===== src/rtl/alu_writeback_pkg.sv =====
// Shared types for the ALU writeback stage: data/pc/instruction types, op kind and shadow tag.
package alu_writeback_pkg;

    localparam int unsigned DATA_W        = 32;
    localparam int unsigned PC_W          = 10;
    localparam int unsigned WB_NUM_REGS   = 16;
    localparam int unsigned WB_REG_ADDR_W = $clog2(WB_NUM_REGS);

    typedef logic [DATA_W-1:0] data_t;
    typedef logic [PC_W-1:0]   instruction_memory_address_t;

    // ALU opcode; encodings above JAL are unused and decode as NONE.
    typedef enum logic [4:0] {
        NOP  = 5'd0,
        ADD  = 5'd1,
        SUB  = 5'd2,
        MUL  = 5'd3,
        ABS  = 5'd4,
        SLT  = 5'd5,
        SEQ  = 5'd6,
        SNEZ = 5'd7,
        MIN  = 5'd8,
        SLL  = 5'd9,
        ADDI = 5'd10,
        MULI = 5'd11,
        SLLI = 5'd12,
        SEQI = 5'd13,
        DIV  = 5'd14,
        DIVI = 5'd15,
        BEQO = 5'd16,
        BEQZ = 5'd17,
        JAL  = 5'd18
    } alu_instruction_t;

    // What an op does when it retires.
    typedef enum logic [1:0] {
        NONE   = 2'd0,
        WRITE  = 2'd1,
        BRANCH = 2'd2,
        JUMP   = 2'd3
    } alu_kind_t;

    // Destination/control tag carried alongside the op through the ALU latency.
    typedef struct packed {
        logic                        valid;
        alu_kind_t                   kind;
        logic [WB_REG_ADDR_W-1:0]    rd;
        instruction_memory_address_t link;
        instruction_memory_address_t target;
    } wb_tag_t;

    // True for kinds that produce a register-file write (rd permitting).
    function automatic logic writes_reg(input alu_kind_t kind);
        return (kind == WRITE) || (kind == JUMP);
    endfunction

endpackage


===== src/rtl/alu_writeback_kind_decode.sv =====
// Combinational opcode -> retire-kind classifier, shared with upstream hazard logic.
module alu_kind_decode
    import alu_writeback_pkg::*;
(
    input  alu_instruction_t instruction,
    output alu_kind_t        kind
);

    // Classify the opcode; unknown encodings retire as nothing.
    always_comb begin
        kind = NONE;
        case (instruction)
            ADD, SUB, MUL, ABS, SLT, SEQ, SNEZ, MIN, SLL,
            ADDI, MULI, SLLI, SEQI, DIV, DIVI: kind = WRITE;
            BEQO, BEQZ:                        kind = BRANCH;
            JAL:                               kind = JUMP;
            default:                           kind = NONE;
        endcase
    end

endmodule


===== src/rtl/alu_writeback.sv =====
// Writeback companion of the 2-stage ALU: shadows each op's tag for two enabled
// edges, then retires it as a register write and/or a redirect, squashing the
// younger ops behind a taken control transfer.
module alu_writeback
    import alu_writeback_pkg::*;
#(
    parameter int unsigned NUM_REGS   = WB_NUM_REGS,
    parameter int unsigned REG_ADDR_W = $clog2(NUM_REGS)
) (
    input  logic                        clk,
    input  logic                        rst,
    input  logic                        enable,
    input  logic                        in_valid,
    input  alu_instruction_t            in_instruction,
    input  logic [REG_ADDR_W-1:0]       in_rd,
    input  instruction_memory_address_t in_pc,
    input  data_t                       in_imm,
    input  data_t                       alu_result,
    output logic                        wr_en,
    output logic [REG_ADDR_W-1:0]       wr_addr,
    output data_t                       wr_data,
    output logic                        redirect,
    output instruction_memory_address_t redirect_pc,
    output logic [NUM_REGS-1:0]         pending
);

    alu_kind_t in_kind;
    wb_tag_t   in_tag;
    wb_tag_t   s1_q;
    wb_tag_t   s2_q;
    wb_tag_t   s1_d;
    wb_tag_t   s2_d;
    logic      retire;

    alu_kind_decode u_kind_decode (
        .instruction (in_instruction),
        .kind        (in_kind)
    );

    // Build the tag for the op being presented; link/target wrap at pc width.
    always_comb begin
        in_tag        = '0;
        in_tag.valid  = in_valid;
        in_tag.kind   = in_kind;
        in_tag.rd     = in_rd;
        in_tag.link   = in_pc + PC_W'(1);
        in_tag.target = in_pc + PC_W'(in_imm);
    end

    // s2 lines up with alu_result; only an enabled cycle consumes it.
    assign retire = enable & s2_q.valid;

    // Retire decode: everything is zero unless the op in s2 is retiring.
    always_comb begin
        wr_en       = 1'b0;
        wr_addr     = '0;
        wr_data     = '0;
        redirect    = 1'b0;
        redirect_pc = '0;
        if (retire) begin
            case (s2_q.kind)
                WRITE: begin
                    wr_en   = (s2_q.rd != '0);
                    wr_addr = s2_q.rd;
                    wr_data = alu_result;
                end
                BRANCH: begin
                    if (alu_result[0]) begin
                        redirect    = 1'b1;
                        redirect_pc = s2_q.target;
                    end
                end
                JUMP: begin
                    redirect    = 1'b1;
                    redirect_pc = alu_result[PC_W-1:0];
                    wr_en       = (s2_q.rd != '0);
                    wr_addr     = s2_q.rd;
                    wr_data     = DATA_W'(s2_q.link);
                end
                default: ;
            endcase
        end
    end

    // Next shadow contents; a redirect squashes both younger ops.
    always_comb begin
        s1_d       = in_tag;
        s1_d.valid = in_valid & ~redirect;
        s2_d       = s1_q;
        s2_d.valid = s1_q.valid & ~redirect;
    end

    // Shadow pipeline registers, advancing in lockstep with the ALU.
    always_ff @(posedge clk or negedge rst) begin
        if (!rst) begin
            s1_q <= '0;
            s2_q <= '0;
        end else if (enable) begin
            s1_q <= s1_d;
            s2_q <= s2_d;
        end
    end

    // Outstanding register writes, for upstream hazard detection.
    always_comb begin
        pending = '0;
        if (s1_q.valid && writes_reg(s1_q.kind) && (s1_q.rd != '0)) begin
            pending[s1_q.rd] = 1'b1;
        end
        if (s2_q.valid && writes_reg(s2_q.kind) && (s2_q.rd != '0)) begin
            pending[s2_q.rd] = 1'b1;
        end
    end

endmodule


===== config.mk =====
export PLATFORM = asap7
export DESIGN_NAME = alu_writeback
export DESIGN_NICKNAME = d
export VERILOG_FILES = /design/src/rtl/alu_writeback_pkg.sv /design/src/rtl/alu_writeback_kind_decode.sv /design/src/rtl/alu_writeback.sv
export SDC_FILE = /design/constraint.sdc
export NUM_CORES = 1
export LEC_CHECK = 0
export ABC_AREA = 1
export CAP_MARGIN = 20
export CORE_MARGIN = 2
export CORE_UTILIZATION = 40
export CORNER = TC
export DETAILED_ROUTE_END_ITERATION = 8
export DONT_BUFFER_PORTS = 1
export SYNTH_ARGS = -nofsm -noshare
export SYNTH_HDL_FRONTEND = slang
export SYNTH_HIERARCHICAL = 1
export SYNTH_MINIMUM_KEEP_SIZE = 0
export SYNTH_SLANG_ARGS = --single-unit
export TNS_END_PERCENT = 10

===== constraint.sdc =====
# times in ps, capacitances in fF
create_clock -name clk -period 440 [get_ports clk]
set_input_delay 88 -clock clk [delete_from_list [all_inputs] [get_ports clk]]
set_output_delay 88 -clock clk [all_outputs]
set_load 1 [all_outputs]

# Word level (Yosys, flattened, before mapping)
# Memory sizes are Yosys's and may differ from the RTL's. A register that Yosys moved wholly into a read port is not among the register bits.
# Cells that the tools add are included.
op_classes:
  muxes: 18
  eq_ne: 5
  n_addsub: 2
  order_cmp: 4
  n_reduce_logical: 12
  bitwise: 5
ops:
  columns: ["operator", "count"]
  rows:
  - ["32-bit case mux with 2 select lines", 1]
  - ["16-bit 2-to-1 mux", 2]
  - ["32-bit 2-to-1 mux", 1]
  - ["10-bit 2-to-1 mux", 2]
  - ["10-bit case mux with 2 select lines", 1]
  - ["16-bit bitwise OR", 1]
  - ["10-bit by 1-bit adder with 10-bit output, second input constant", 1]
  - ["10-bit adder", 1]
  - ["4-bit by 5-bit less-than comparator with 1-bit output, second input constant", 2]
  - ["1-bit demux with 4-bit select", 2]
  - ["4-bit by 1-bit >= comparator with 1-bit output, second input constant", 2]
  - ["4-bit 2-to-1 mux", 2]
  - ["4-bit nonzero test", 2]
  - ["2-bit == test, second input constant", 3]
  - ["1-bit logical AND", 6]
  - ["1-bit 2-to-1 mux", 6]
  - ["2-bit by 1-bit == test with 1-bit output, second input constant", 2]
  - ["1-bit AND", 3]
  - ["1-bit logical OR", 2]
  - ["1-bit case mux with 2 select lines", 1]
  - ["2-bit OR reduction", 1]
  - ["1-bit zero test", 1]
  - ["1-bit NOT", 1]
totals:
  wordCells: 56
  n_memories: 1
  output_inout_bits: 64
  reg_bits: 52
  mem_bits_ro: 64
memory_table:
  columns: ["name", "words", "width", "rd", "rd_clocked_by_memory_dff", "write_ports", "line_no", "text"]
  rows:
  - ["(name not given)", 32, 2, 1, 1, 0, "alu_writeback_kind_decode.sv:12", "case (instruction)"]

# Logic depth before layout (Yosys ltp)
# Gate-level depths: netlist of run 1.
logic_depth:
  ltp_word: 7
  depth_mapped: 11
  ltp_nobuf: 10

# Modules after synthesis
# Netlist of run 1, hierarchy kept.
modules_own_cells:
  columns: ["module", "seq_area_each_um2", "area_each_um2", "cells_per_inst", "instances"]
  rows:
  - ["alu_writeback", 20.470, 56.425, 448, 1]
  - ["alu_kind_decode", 0.000, 1.050, 10, 1]

# Least setup slack after synthesis of run 1
# OpenSTA, ideal clock, no wires.
synth_timing:
  kind: "register to output"
  start: "register s1_q[20] (netlist name)"
  end: "output pending[4]"
  path_stages_with_launch: 7
  slack_ps: 127.6
  n_path_buf: 0
  arrival_ps: 224.4
  cell_sequence: "DFFASRHQNx1 -> AND2x2 -> NAND2x1 -> AND3x1 -> INVx1 -> OR3x1 -> OAI21x1"
synth_between:
  elab_chain_len: 7
  elab_cells_between_ends: 10
synth_rtl:
  columns: ["element", "line_no", "text"]
  rows:
  - ["from (decl)", "alu_writeback.sv:29", "wb_tag_t s1_q;"]
  - ["from (signal assigned)", "alu_writeback.sv:96", "s1_q <= '0;"]
  - ["from (signal assigned)", "alu_writeback.sv:99", "s1_q <= s1_d;"]
  - ["4-bit by 5-bit less-than comparator with 1-bit output (not written as such) / 4-bit by 1-bit >= comparator with 1-bit output (equally long branches)", "alu_writeback.sv:108", "pending[s1_q.rd] = 1'b1;"]
  - ["1-bit logical AND (not written as such)", "alu_writeback.sv:108", null]
  - ["1-bit 2-to-1 mux (not written as such)", "alu_writeback.sv:108", null]
  - ["1-bit demux with 4-bit select", "alu_writeback.sv:108", null]
  - ["16-bit 2-to-1 mux (*)", "alu_writeback.sv:107", "if (s1_q.valid && writes_reg(s1_q.kind) && (s1_q.rd != '0)) begin"]
  - ["16-bit bitwise OR (no source line)", null, null]
  - ["16-bit 2-to-1 mux (*)", "alu_writeback.sv:110", "if (s2_q.valid && writes_reg(s2_q.kind) && (s2_q.rd != '0)) begin"]
  - ["to (decl)", "alu_writeback.sv:24", "output logic [NUM_REGS-1:0] pending"]
# Mark *: on every way between the ends. The rest lies on a longest branch, timed or not.

# Worst setup path after layout of run 1
layout_timing:
  start: "register s2_q[24] (netlist name)"
  end: "output pending[15]"
layout_between:
  elab_chain_len: 5
  elab_cells_between_ends: 6
layout_rtl:
  columns: ["element", "line_no", "text"]
  rows:
  - ["from (decl)", "alu_writeback.sv:30", "wb_tag_t s2_q;"]
  - ["from (signal assigned)", "alu_writeback.sv:97", "s2_q <= '0;"]
  - ["from (signal assigned)", "alu_writeback.sv:100", "s2_q <= s2_d;"]
  - ["2-bit by 1-bit == test with 1-bit output / 2-bit == test (equally long branches)", "alu_writeback_pkg.sv:54", "return (kind == WRITE) || (kind == JUMP);"]
  - ["1-bit logical OR (*)", "alu_writeback_pkg.sv:54", null]
  - ["1-bit logical AND (*) (2 in a row)", "alu_writeback.sv:110", null]
  - ["16-bit 2-to-1 mux (*)", "alu_writeback.sv:110", null]
# Marks and branches as above.

==> out/qor.txt, run 1 <==
Num CTS Buffers - 5
class of the worst hold path - in2async
crit path cell chain - NOR2x1 -> INVx1 -> OR3x1 -> OR3x1 -> OAI21x1
register area - 20.5 um^2
Period minus WS final - 412 ps
Critical Path Start Type - register
Site Rows - 43
pwr dens - 5440 nW/um^2
Worst-Skew Late Latency - 60 ps
GR Util M3 - 0.0936
Yosys warning total - 33
die width - 16.0 um
Reg2Reg Capture Point - s2_q[26]$_DFFE_PN0P_
ys flop type - DFFASRHQNx1
Avg WL per Cell - 2.17 um
HPWL after DPL - 1000 um
I/O Buffers - 0
area leader, netlist - DFFASRHQNx1
number of synthesized register bits - 54
Initial Utilization - 0.415
reg2reg path depth - 5
CP Data Required Time - 352 ps
Post-Synthesis Cells - 458
final hold vios - 0
Crit path top cell by count - OR3x1
largest net degree at the start of global routing - 66
RePlAce Congestion - 0.544
grt ovf - 0
M4 Usage GRT - 0.0317
family with the most delay on the worst path - simple AND/OR/NAND/NOR gates
post-synth top area share - 0.356
asr flop ratio synth - 1.00
M2 GRT Util - 0.138
setup total negative slack - 0 ps
CP max-delay cell - DFFASRHQNx1
Worst Path Max Fanout - 9
syn_area_per_cell - 0.125 um^2
CP peak stage delay - 95 ps
first-pass GRT wire length - 1940 um
CTS max path bufs - 2
drc violations - 0
Final period util - 0.936
Final nets - 586
reg2reg start - s2_q[26]$_DFFE_PN0P_
pin slew with the least headroom to its limit - 159 ps
Lkg Pwr - 0.0378 uW
TritonCTS clock tree - built
DR vias/cell - 6.67
RSZ-0062 raised after global routing - no
clock slew at reported path FFs - 29 ps
number of global-route vias before repair - 3,597
clk_skew - 3.64 ps
Max IR drop VDD - 2.03 mV
Max Cap Violations - 0
critical path class - reg2out
Final Max Slew Viols - 0
Multi-input gate area - 31.4 um^2
Clock Tree Root - BUFx4
R2R Setup Slk - 177 ps
number of routed nets with antenna violations - 0
register area share after synthesis - 0.356
final wirelength - 1270 um
Die Y-Extent - 16.0 um
H-tree level count - 2
Total GRT Usage - 0.0576
GRT busiest layer - M2
Yosys cell types - 36
Initial DRC Count - 121
DR vias - 3,902
# setup viols final - 0
WP data arrival - 324 ps
die area - 256 um^2
First-pass DRT Iterations - 4
Fmax achieved - 2.43 GHz
Antenna diodes - 0
postcts setup bufs - 0
fillers - 762
Syn-to-layout area delta - 6.98%
core area - 139 um^2
Min Hold Slack - 13.4 ps
relative slew slack - 0.504
most common cell in the synthesized netlist - INVx1
share of post-route cells with drive strength above 1 - 0.164
clock sink count - 54
CP bufs+invs - 1
Post-Syn Area - 57.5 um^2
CP Capture Type - primary output
status - finished clean
Synth top cells by count - INVx1, NOR2x1, DFFASRHQNx1
Ports - 151
ranking of synthesized cells by area - DFFASRHQNx1, NOR2x1, AO21x1, INVx1, AND3x1
power breakdown:
part           total, uW  switching [uW]  internal, uW
clock network       83.5            46.1          37.4
logic               98.9            57.1          41.7
registers            152            14.6           137
sequential cells by signal (all words and copies together) (netlist names):
register / count
s2_q: 27
s1_q: 27
worst reg2reg max path, delay by kind of cell, from the launching register on:
kind	cells	stage delay, ps
buffers and inverters	1	44
AND/OR/NAND/NOR	2	54
flip-flops	1	75
AO/OA/AOI/OAI	2	75
per-layer routing:
metal  vias up  share of wire  wire, um
M1        1519              -         -
M2        2087           0.43       540
M3         255           0.40       502
M4          41           0.13       166
M5           0          0.048        61
M6           0              0         0
M7           -              0         0
final cells by class:
| cell class | instances | area share |
|---|---|---|
| clock buffer | 7 | 0.0140 |
| inverter | 70 | 0.0512 |
| clock inverter | 1 | 0.00166 |
| multi-input combinational | 304 | 0.510 |
| tap | 86 | 0.0408 |
| tie | 55 | 0.0391 |
| timing repair buffer | 8 | 0.0102 |
| sequential | 54 | 0.333 |
layout by cell type, fill, tap and decap left out, drive strengths merged:
| cell type | instances |
|---|---|
| AND2 | 31 |
| AND3 | 32 |
| AND4 | 2 |
| AO21 | 46 |
| AO22 | 10 |
| AO32 | 16 |
| AOI21 | 18 |
| AOI211 | 2 |
| BUF | 15 |
| DFFASRHQN | 54 |
| FA | 1 |
| INV | 71 |
| NAND2 | 28 |
| NAND3 | 2 |
| NOR2 | 61 |
| NOR3 | 1 |
| OA21 | 6 |
| OA211 | 1 |
| OAI21 | 16 |
| OAI22 | 9 |
| OR3 | 9 |
| TIEHI | 54 |
| TIELO | 1 |
| XNOR2 | 2 |
| XOR2 | 11 |
logic make-up after synthesis:
| group | count (synthesis) | share of synthesized area |
|---|---|---|
| other cells | 2 | 0.00152 |
| fa+ha+maj | 1 | 0.00355 |
| flops | 54 | 0.356 |
| compound gates | 124 | 0.236 |
| buf+inv | 98 | 0.0977 |
| simple gates | 166 | 0.268 |
| xor+xnor | 13 | 0.0365 |
timing repair:
| item | 4_1_cts | 5_1_grt |
|---|---|---|
| hold buffers | 2 | 3 |
| hold endpoints to repair | 11 | 5 |
| endpoints found under the setup margin | 0 | 16 |
| gates resized for setup | 0 | 1 |
how the worst max path moves through the flow:
stage                                     from          end  slack (ps)  cells after the start
after floorplan           s1_q[20]$_DFFE_PN0P_   pending[4]         128                      6
after global placement    s2_q[25]$_DFFE_PN0P_   wr_data[7]          86                      4
after detailed placement  s2_q[25]$_DFFE_PN0P_   wr_data[7]          84                      4
after CTS                 s2_q[25]$_DFFE_PN0P_   wr_data[7]          14                      4
after global routing      s2_q[24]$_DFFE_PN0P_  pending[15]          15                      5
final                     s2_q[24]$_DFFE_PN0P_  pending[15]          28                      5
per-stage QoR:
step / std cells / setup WS, ps / area, um^2 / utilization / total power [uW]
after global placement: 572 / 86.3 / 60.1 / 0.434 / 249
final: 585 / 28.0 / 61.5 / 0.444 / 334
after floorplan: 511 / 128 / 59.8 / - / 250
after detailed placement: 572 / 83.9 / 60.1 / 0.434 / 251
after global routing: 585 / 15.0 / 61.5 / 0.444 / 348
after CTS: 582 / 13.9 / 61.2 / 0.442 / 334
(Power assumes the default switching activity.)
==> inputs of run 2 (changes only) <==
Settings changed: PLACE_DENSITY set to 0.61.
==> run 2 against run 1 <==
Effect of this change: fmax is 1.7% higher; core utilization is 0.35 points lower; die area stayed put; final area is 0.78% lower; register-to-register slack hardly changed; clock skew is 0.080 ps higher; worst setup slack better by 7.0 ps; sequential share of layout area is 0.26 points higher; combinational power is 3.5% lower; critical path depth stayed put; worst hold slack worse by 10 ps; sequential cell count stayed put; highest routed layer unchanged.
==> out/qor.txt, run 2 (same netlist as run 1, synthesis figures left out) <==
GR Util M3 - 0.0928 (was 0.0936)
# setup viols final - 0 (unchanged)
relative slew slack - 0.501 (was 0.504)
Final Max Slew Viols - 0 (unchanged)
pin slew with the least headroom to its limit - 160 ps (was 159 ps)
pwr dens - 5240 nW/um^2 (was 5440 nW/um^2)
CP bufs+invs - 1 (unchanged)
DR vias/cell - 6.53 (was 6.67)
drc violations - 0 (unchanged)
WP data arrival - 317 ps (was 324 ps)
R2R Setup Slk - 176 ps (was 177 ps)
Worst-Skew Late Latency - 58 ps (was 60 ps)
Tot Pwr - 320 uW (was 334 uW)
clk_skew - 3.72 ps (was 3.64 ps)
crit path cell chain - NOR2x1 -> INVx1 -> OR3x1 -> OR3x1 -> OAI21x1 (unchanged)
die area - 256 um^2 (unchanged)
CP max-delay cell - DFFASRHQNx1 (unchanged)
family with the most delay on the worst path - simple AND/OR/NAND/NOR gates (unchanged)
H-tree level count - 2 (unchanged)
dpl cells - 572 (unchanged)
dpl ws - 103 ps (was 83.9 ps)
GRT busiest layer - M2 (unchanged)
number of routed nets with antenna violations - 0 (unchanged)
Avg WL per Cell - 2.13 um (was 2.17 um)
final hold vios - 0 (unchanged)
Period minus WS final - 405 ps (was 412 ps)
Initial Utilization - 0.415 (unchanged)
final wirelength - 1240 um (was 1270 um)
most frequent cells in the layout - INVx1, NOR2x1, DFFASRHQNx1, TIEHIx1, AO21x1 (unchanged)
Final period util - 0.920 (was 0.936)
commonest non-fill, non-tap cell in the layout - INVx1 (unchanged)
largest net degree at the start of global routing - 66 (unchanged)
First-pass DRT Iterations - 4 (unchanged)
I/O Buffers - 0 (unchanged)
setup total negative slack - 0 ps (unchanged)
Clock Tree Root - BUFx4 (unchanged)
Total GRT Usage - 0.0562 (was 0.0576)
postcts setup bufs - 0 (unchanged)
status - finished clean (unchanged)
Max Cap Violations - 0 (unchanged)
Worst Setup SP - s2_q[24]$_DFFE_PN0P_ (unchanged)
CP Capture Type - primary output (unchanged)
CP peak stage delay - 92 ps (was 95 ps)
Antenna diodes - 0 (unchanged)
Final Non-Filler Cells - 581 (was 585)
clock slew at reported path FFs - 28 ps (was 29 ps)
share of post-route cells with drive strength above 1 - 0.156 (was 0.164)
TritonCTS clock tree - built (unchanged)
M4 Usage GRT - 0.0300 (was 0.0317)
first-pass GRT wire length - 1910 um (was 1940 um)
core area - 139 um^2 (unchanged)
Lkg Pwr - 0.0372 uW (was 0.0378 uW)
Max IR drop VDD - 1.82 mV (was 2.03 mV)
Num CTS Buffers - 5 (unchanged)
top flop regs - s1_q: 27 flops, s2_q: 27 flops (unchanged)
CTS max path bufs - 2 (unchanged)
grt ovf - 0 (unchanged)
number of global-route vias before repair - 3,516 (was 3,597)
Site Rows - 43 (unchanged)
RePlAce Congestion - 0.530 (was 0.544)
Worst Path Max Fanout - 9 (unchanged)
Worst Slack Setup Final - 35.1 ps (was 28.0 ps)
Syn-to-layout area delta - 6.14% (was 6.98%)
Ports - 151 (unchanged)
M2 GRT Util - 0.134 (was 0.138)
Initial DRC Count - 84 (was 121)
Fmax achieved - 2.47 GHz (was 2.43 GHz)
die width - 16.0 um (unchanged)
Critical Path Start Type - register (unchanged)
DR vias - 3,795 (was 3,902)
Final nets - 583 (was 586)
Crit path top cell by count - OR3x1 (unchanged)
Die Y-Extent - 16.0 um (unchanged)
reg2reg start - s2_q[26]$_DFFE_PN0P_ (unchanged)
CP Data Required Time - 352 ps (about the same)
critical path class - reg2out (unchanged)
post-cts resize count - 0 (unchanged)
HPWL after DPL - 1010 um (was 1000 um)
RSZ-0062 raised after global routing - no (unchanged)
clock sink count - 54 (unchanged)
class of the worst hold path - in2async (unchanged)
==> run 2: stage by stage <==
step / cell area (um^2) / util / hold WS, ps
2_1_floorplan: 59.8 / - / 56.7
3_3_place_gp: 60.1 / 0.434 / 60.4
3_5_place_dp: 60.1 / 0.434 / 61.0
4_1_cts: 60.9 / 0.439 / 1.06
5_1_grt: 61.0 / 0.440 / 1.50
6_report: 61.0 / 0.440 / 2.90
==> run 2: report_power, final <==
group	leakage [uW]	switching, uW	internal (uW)	total, uW
logic	0.0270	54.2	41.2	95.4
clock network	0.000912	43.0	29.3	72.3
registers	0.00927	14.4	137	152
==> run 2: final cells by class <==
| cell class | count | area (um^2) |
|---|---|---|
| flip-flops and latches | 54 | 20.5 |
| well taps | 86 | 2.51 |
| tie cells | 55 | 2.41 |
| clock buffers | 6 | 0.685 |
| fillers | 737 | 77.6 |
| clock inverters | 1 | 0.0729 |
| repair buffers | 5 | 0.408 |
| multi-input cells | 304 | 31.3 |
| inverters | 70 | 3.15 |
==> run 2: final timing paths <==
| check | depth (start not counted) | to |
|---|---|---|
| setup / recovery | 5 | pending[13] |
| hold / removal | 0 | s1_q[25]$_DFFE_PN0P_ |
| setup reg to reg | 5 | s2_q[26]$_DFFE_PN0P_ |
| hold reg to reg | 1 | s1_q[12]$_DFFE_PN0P_ |
| max in group asynchronous | 1 | s1_q[24]$_DFFE_PN0P_ |
| min in group clk | 2 | s1_q[18]$_DFFE_PN0P_ |
==> run 2: per-layer routing <==
layer  wire length [um]  up-vias
M1                    -     1512
M2                  522     2017
M3                  496      223
M4                  157       43
M5                   60        0
M6                    0        0
M7                    0        -
==> run 2: what timing repair did <==
item | CTS | global route
endpoints found under the hold margin | 0 | 5
endpoints found under the setup margin | 0 | 0
hold buffers | 0 | 2
==> run 2: worst register-to-register path, stage by stage, from the launching register on <==
cell and delay (ps):
DFFASRHQNx1 74, NOR2x1 19, BUFx3 44, OA211x2 67, OR3x1 35, OAI21x1 10
==> inputs of run 3 (changes only) <==
Settings changed: ABC_AREA 1 to unset.
==> run 3 against run 2 <==
Effect of this change: synthesized area fell by 4.3%; non-clock buffer count is the same; final area shrank 3.8%; worst hold slack got worse by 0.052 ps; combinational power is 2.8% lower; cell count fell by 10%; sequential share of layout area rose by 1.3 points; critical path type unchanged.
==> out/qor.txt, run 3 <==
first-pass GRT wire length - 1870 um (was 1910 um)
ys flop type - DFFASRHQNx1 (unchanged)
Max Cap Violations - 0 (unchanged)
final wirelength - 1240 um (about the same)
First-pass DRT Iterations - 4 (unchanged)
Period minus WS final - 399 ps (was 405 ps)
Post-Syn Area - 55.0 um^2 (was 57.5 um^2)
ranking of synthesized cells by area - DFFASRHQNx1, NAND2x1, OA21x2, AND3x1, AND2x2 (was DFFASRHQNx1, NOR2x1, AO21x1, INVx1, AND3x1)
Yosys warning total - 33 (unchanged)
Avg WL per Cell - 2.36 um (was 2.13 um)
R2R Setup Slk - 192 ps (was 176 ps)
class of the worst hold path - in2async (unchanged)
I/O Buffers - 0 (unchanged)
die area - 247 um^2 (was 256 um^2)
syn_area_per_cell - 0.136 um^2 (was 0.125 um^2)
number of routed nets with antenna violations - 0 (unchanged)
share of post-route cells with drive strength above 1 - 0.303 (was 0.156)
Yosys cell types - 38 (was 36)
DR vias - 3,870 (was 3,795)
TritonCTS clock tree - built (unchanged)
Clock Tree Root - BUFx4 (unchanged)
clk_skew - 3.92 ps (was 3.72 ps)
clock sink count - 54 (unchanged)
grt ovf - 0 (unchanged)
final hold vios - 0 (unchanged)
critical path class - reg2out (unchanged)
Site Rows - 42 (was 43)
postcts setup bufs - 0 (unchanged)
pin slew with the least headroom to its limit - 148 ps (was 160 ps)
RePlAce Congestion - 0.555 (was 0.530)
Ports - 151 (unchanged)
Max IR drop VDD - 1.89 mV (was 1.82 mV)
DR vias/cell - 7.40 (was 6.53)
area leader, netlist - DFFASRHQNx1 (unchanged)
CP peak stage delay - 79 ps (was 92 ps)
CP Data Required Time - 352 ps (about the same)
Initial DRC Count - 137 (was 84)
Total GRT Usage - 0.0583 (was 0.0562)
Num CTS Buffers - 5 (unchanged)
reg2reg start - s2_q[25]$_DFFE_PN0P_ (was s2_q[26]$_DFFE_PN0P_)
M4 routed WL - 183 um (was 157 um)
# setup viols final - 0 (unchanged)
Tot Pwr - 340 uW (was 320 uW)
number of global-route vias before repair - 3,344 (was 3,516)
Post-Synthesis Cells - 404 (was 458)
post-route M2 wirelength - 493 um (was 522 um)
most common cell in the synthesized netlist - DFFASRHQNx1 (was INVx1)
reg2reg path depth - 5 (unchanged)
setup total negative slack - 0 ps (unchanged)
Lkg Pwr - 0.0379 uW (was 0.0372 uW)
fin area - 58.7 um^2 (was 61.0 um^2)
post-synth top area share - 0.372 (was 0.356)
core area - 132 um^2 (was 139 um^2)
Syn-to-layout area delta - 6.62% (was 6.14%)
pwr dens - 5790 nW/um^2 (was 5240 nW/um^2)
register area share after synthesis - 0.372 (was 0.356)
Antenna diodes - 0 (unchanged)
Die Y-Extent - 15.7 um (was 16.0 um)
largest net degree at the start of global routing - 71 (was 66)
Initial Utilization - 0.416 (was 0.415)
RSZ-0062 raised after global routing - no (unchanged)
top flop regs - s1_q: 27 flops, s2_q: 27 flops (unchanged)
final core utilization - 0.444 (was 0.440)
Reg2Reg Capture Point - s2_q[26]$_DFFE_PN0P_ (unchanged)
number of synthesized register bits - 54 (unchanged)
CTS max path bufs - 2 (unchanged)
WP data arrival - 311 ps (was 317 ps)
Final period util - 0.908 (was 0.920)
CP max-delay cell - DFFASRHQNx1 (unchanged)
die width - 15.7 um (was 16.0 um)
Synth top cells by count - DFFASRHQNx1, NAND2x1, AND3x1 (was INVx1, NOR2x1, DFFASRHQNx1)
crit path cell chain - NOR2x1 -> AND2x2 -> OA211x2 (was NOR2x1 -> INVx1 -> OR3x1 -> OR3x1 -> OAI21x1)
asr flop ratio synth - 1.00 (unchanged)
status - finished clean (unchanged)
clock slew at reported path FFs - 28 ps (about the same)
Top Layer Used - M5 (unchanged)
Min Hold Slack - 2.85 ps (was 2.90 ps)
H-tree level count - 2 (unchanged)
Final nets - 526 (was 583)
relative slew slack - 0.537 (was 0.501)
most frequent cells in the layout - DFFASRHQNx1, TIEHIx1, NAND2x1 (was INVx1, NOR2x1, DFFASRHQNx1, TIEHIx1, AO21x1)
Final Max Slew Viols - 0 (unchanged)
CP Capture Type - primary output (unchanged)
WL M3 - 481 um (was 496 um)
DP Area - 57.6 um^2 (was 60.1 um^2)
Fmax achieved - 2.50 GHz (was 2.47 GHz)
drc violations - 0 (unchanged)
HPWL after DPL - 983 um (was 1010 um)
Worst Path Max Fanout - 32 (was 9)
Critical Path Start Type - register (unchanged)
Worst-Skew Late Latency - 59 ps (was 58 ps)
-- run 3: cell count changes after synthesis, moves of 7 or more --
cell	before	now
OA211x2	1	14
OAI22x1	9	1
OA21x2	6	37
OAI21x1	16	4
NAND2x1	24	48
AND3x1	31	38
NOR2x1	59	13
INVx1	64	27
AO21x1	45	10
-- run 3: timing repair --
action / in CTS / in global routing
hold buffers: 1 / 1
gates resized for setup: 0 / 0
endpoints found under the hold margin: 1 / 10
-- run 3: metrics by stage --
| stage | setup WS, ps | std cells |
|---|---|---|
| finish | 40.6 | 523 |
| global route | 27.1 | 523 |
| CTS | 40.4 | 522 |
| detailed placement | 109 | 513 |
| global placement | 110 | 513 |
| floorplan | 126 | 457 |
-- run 3: final cells by class --
type	count	area (um^2)
fillers	682	73.6
multi-input cells	290	30.8
flip-flops and latches	54	20.5
well taps	84	2.45
tie cells	55	2.41
inverters	27	1.20
clock buffers	8	0.962
repair buffers	5	0.408
-- run 3: power breakdown --
part	switching, uW	internal, uW
logic	45.7	46.9
registers	16.9	147
clock network	43.0	40.0
-- run 3: logic make-up (layout without fill, tap and decap cells) --
group / after synthesis / after routing / synth area share
adder cells (fa/ha/maj): 6 / 6 / 0.0156
buffers and inverters: 58 / 40 / 0.0670
other: 2 / 55 / 0.00159
AND/OR/NAND/NOR: 150 / 150 / 0.247
flip-flops: 54 / 54 / 0.372
AO/OA/AOI/OAI: 116 / 116 / 0.244
XOR/XNOR: 18 / 18 / 0.0527
-- run 3: worst max path at each step --
| stage | start | end | slack, ps |
|---|---|---|---|
| floorplan | in_pc[0] | s1_q[4]$_DFFE_PN0P_ | 126 |
| global placement | s2_q[24]$_DFFE_PN0P_ | wr_data[2] | 110 |
| detailed placement | s2_q[24]$_DFFE_PN0P_ | wr_data[2] | 109 |
| CTS | s2_q[24]$_DFFE_PN0P_ | wr_data[2] | 40 |
| global route | s2_q[24]$_DFFE_PN0P_ | wr_data[2] | 27 |
| finish | s2_q[24]$_DFFE_PN0P_ | wr_data[0] | 41 |
-- run 3: worst max-delay path, delay by kind of cell (launching register included) --
| kind | cells | cell delay (ps) |
|---|---|---|
| compound gates | 1 | 61 |
| flops | 1 | 79 |
| simple gates | 2 | 109 |
-- run 3: layer usage --
metal	track usage	vias up
M3	0.0933	308
M4	0.0319	57
M7	0	-
M2	0.140	2086
M5	0.0243	0
M6	0	0
M1	-	1419
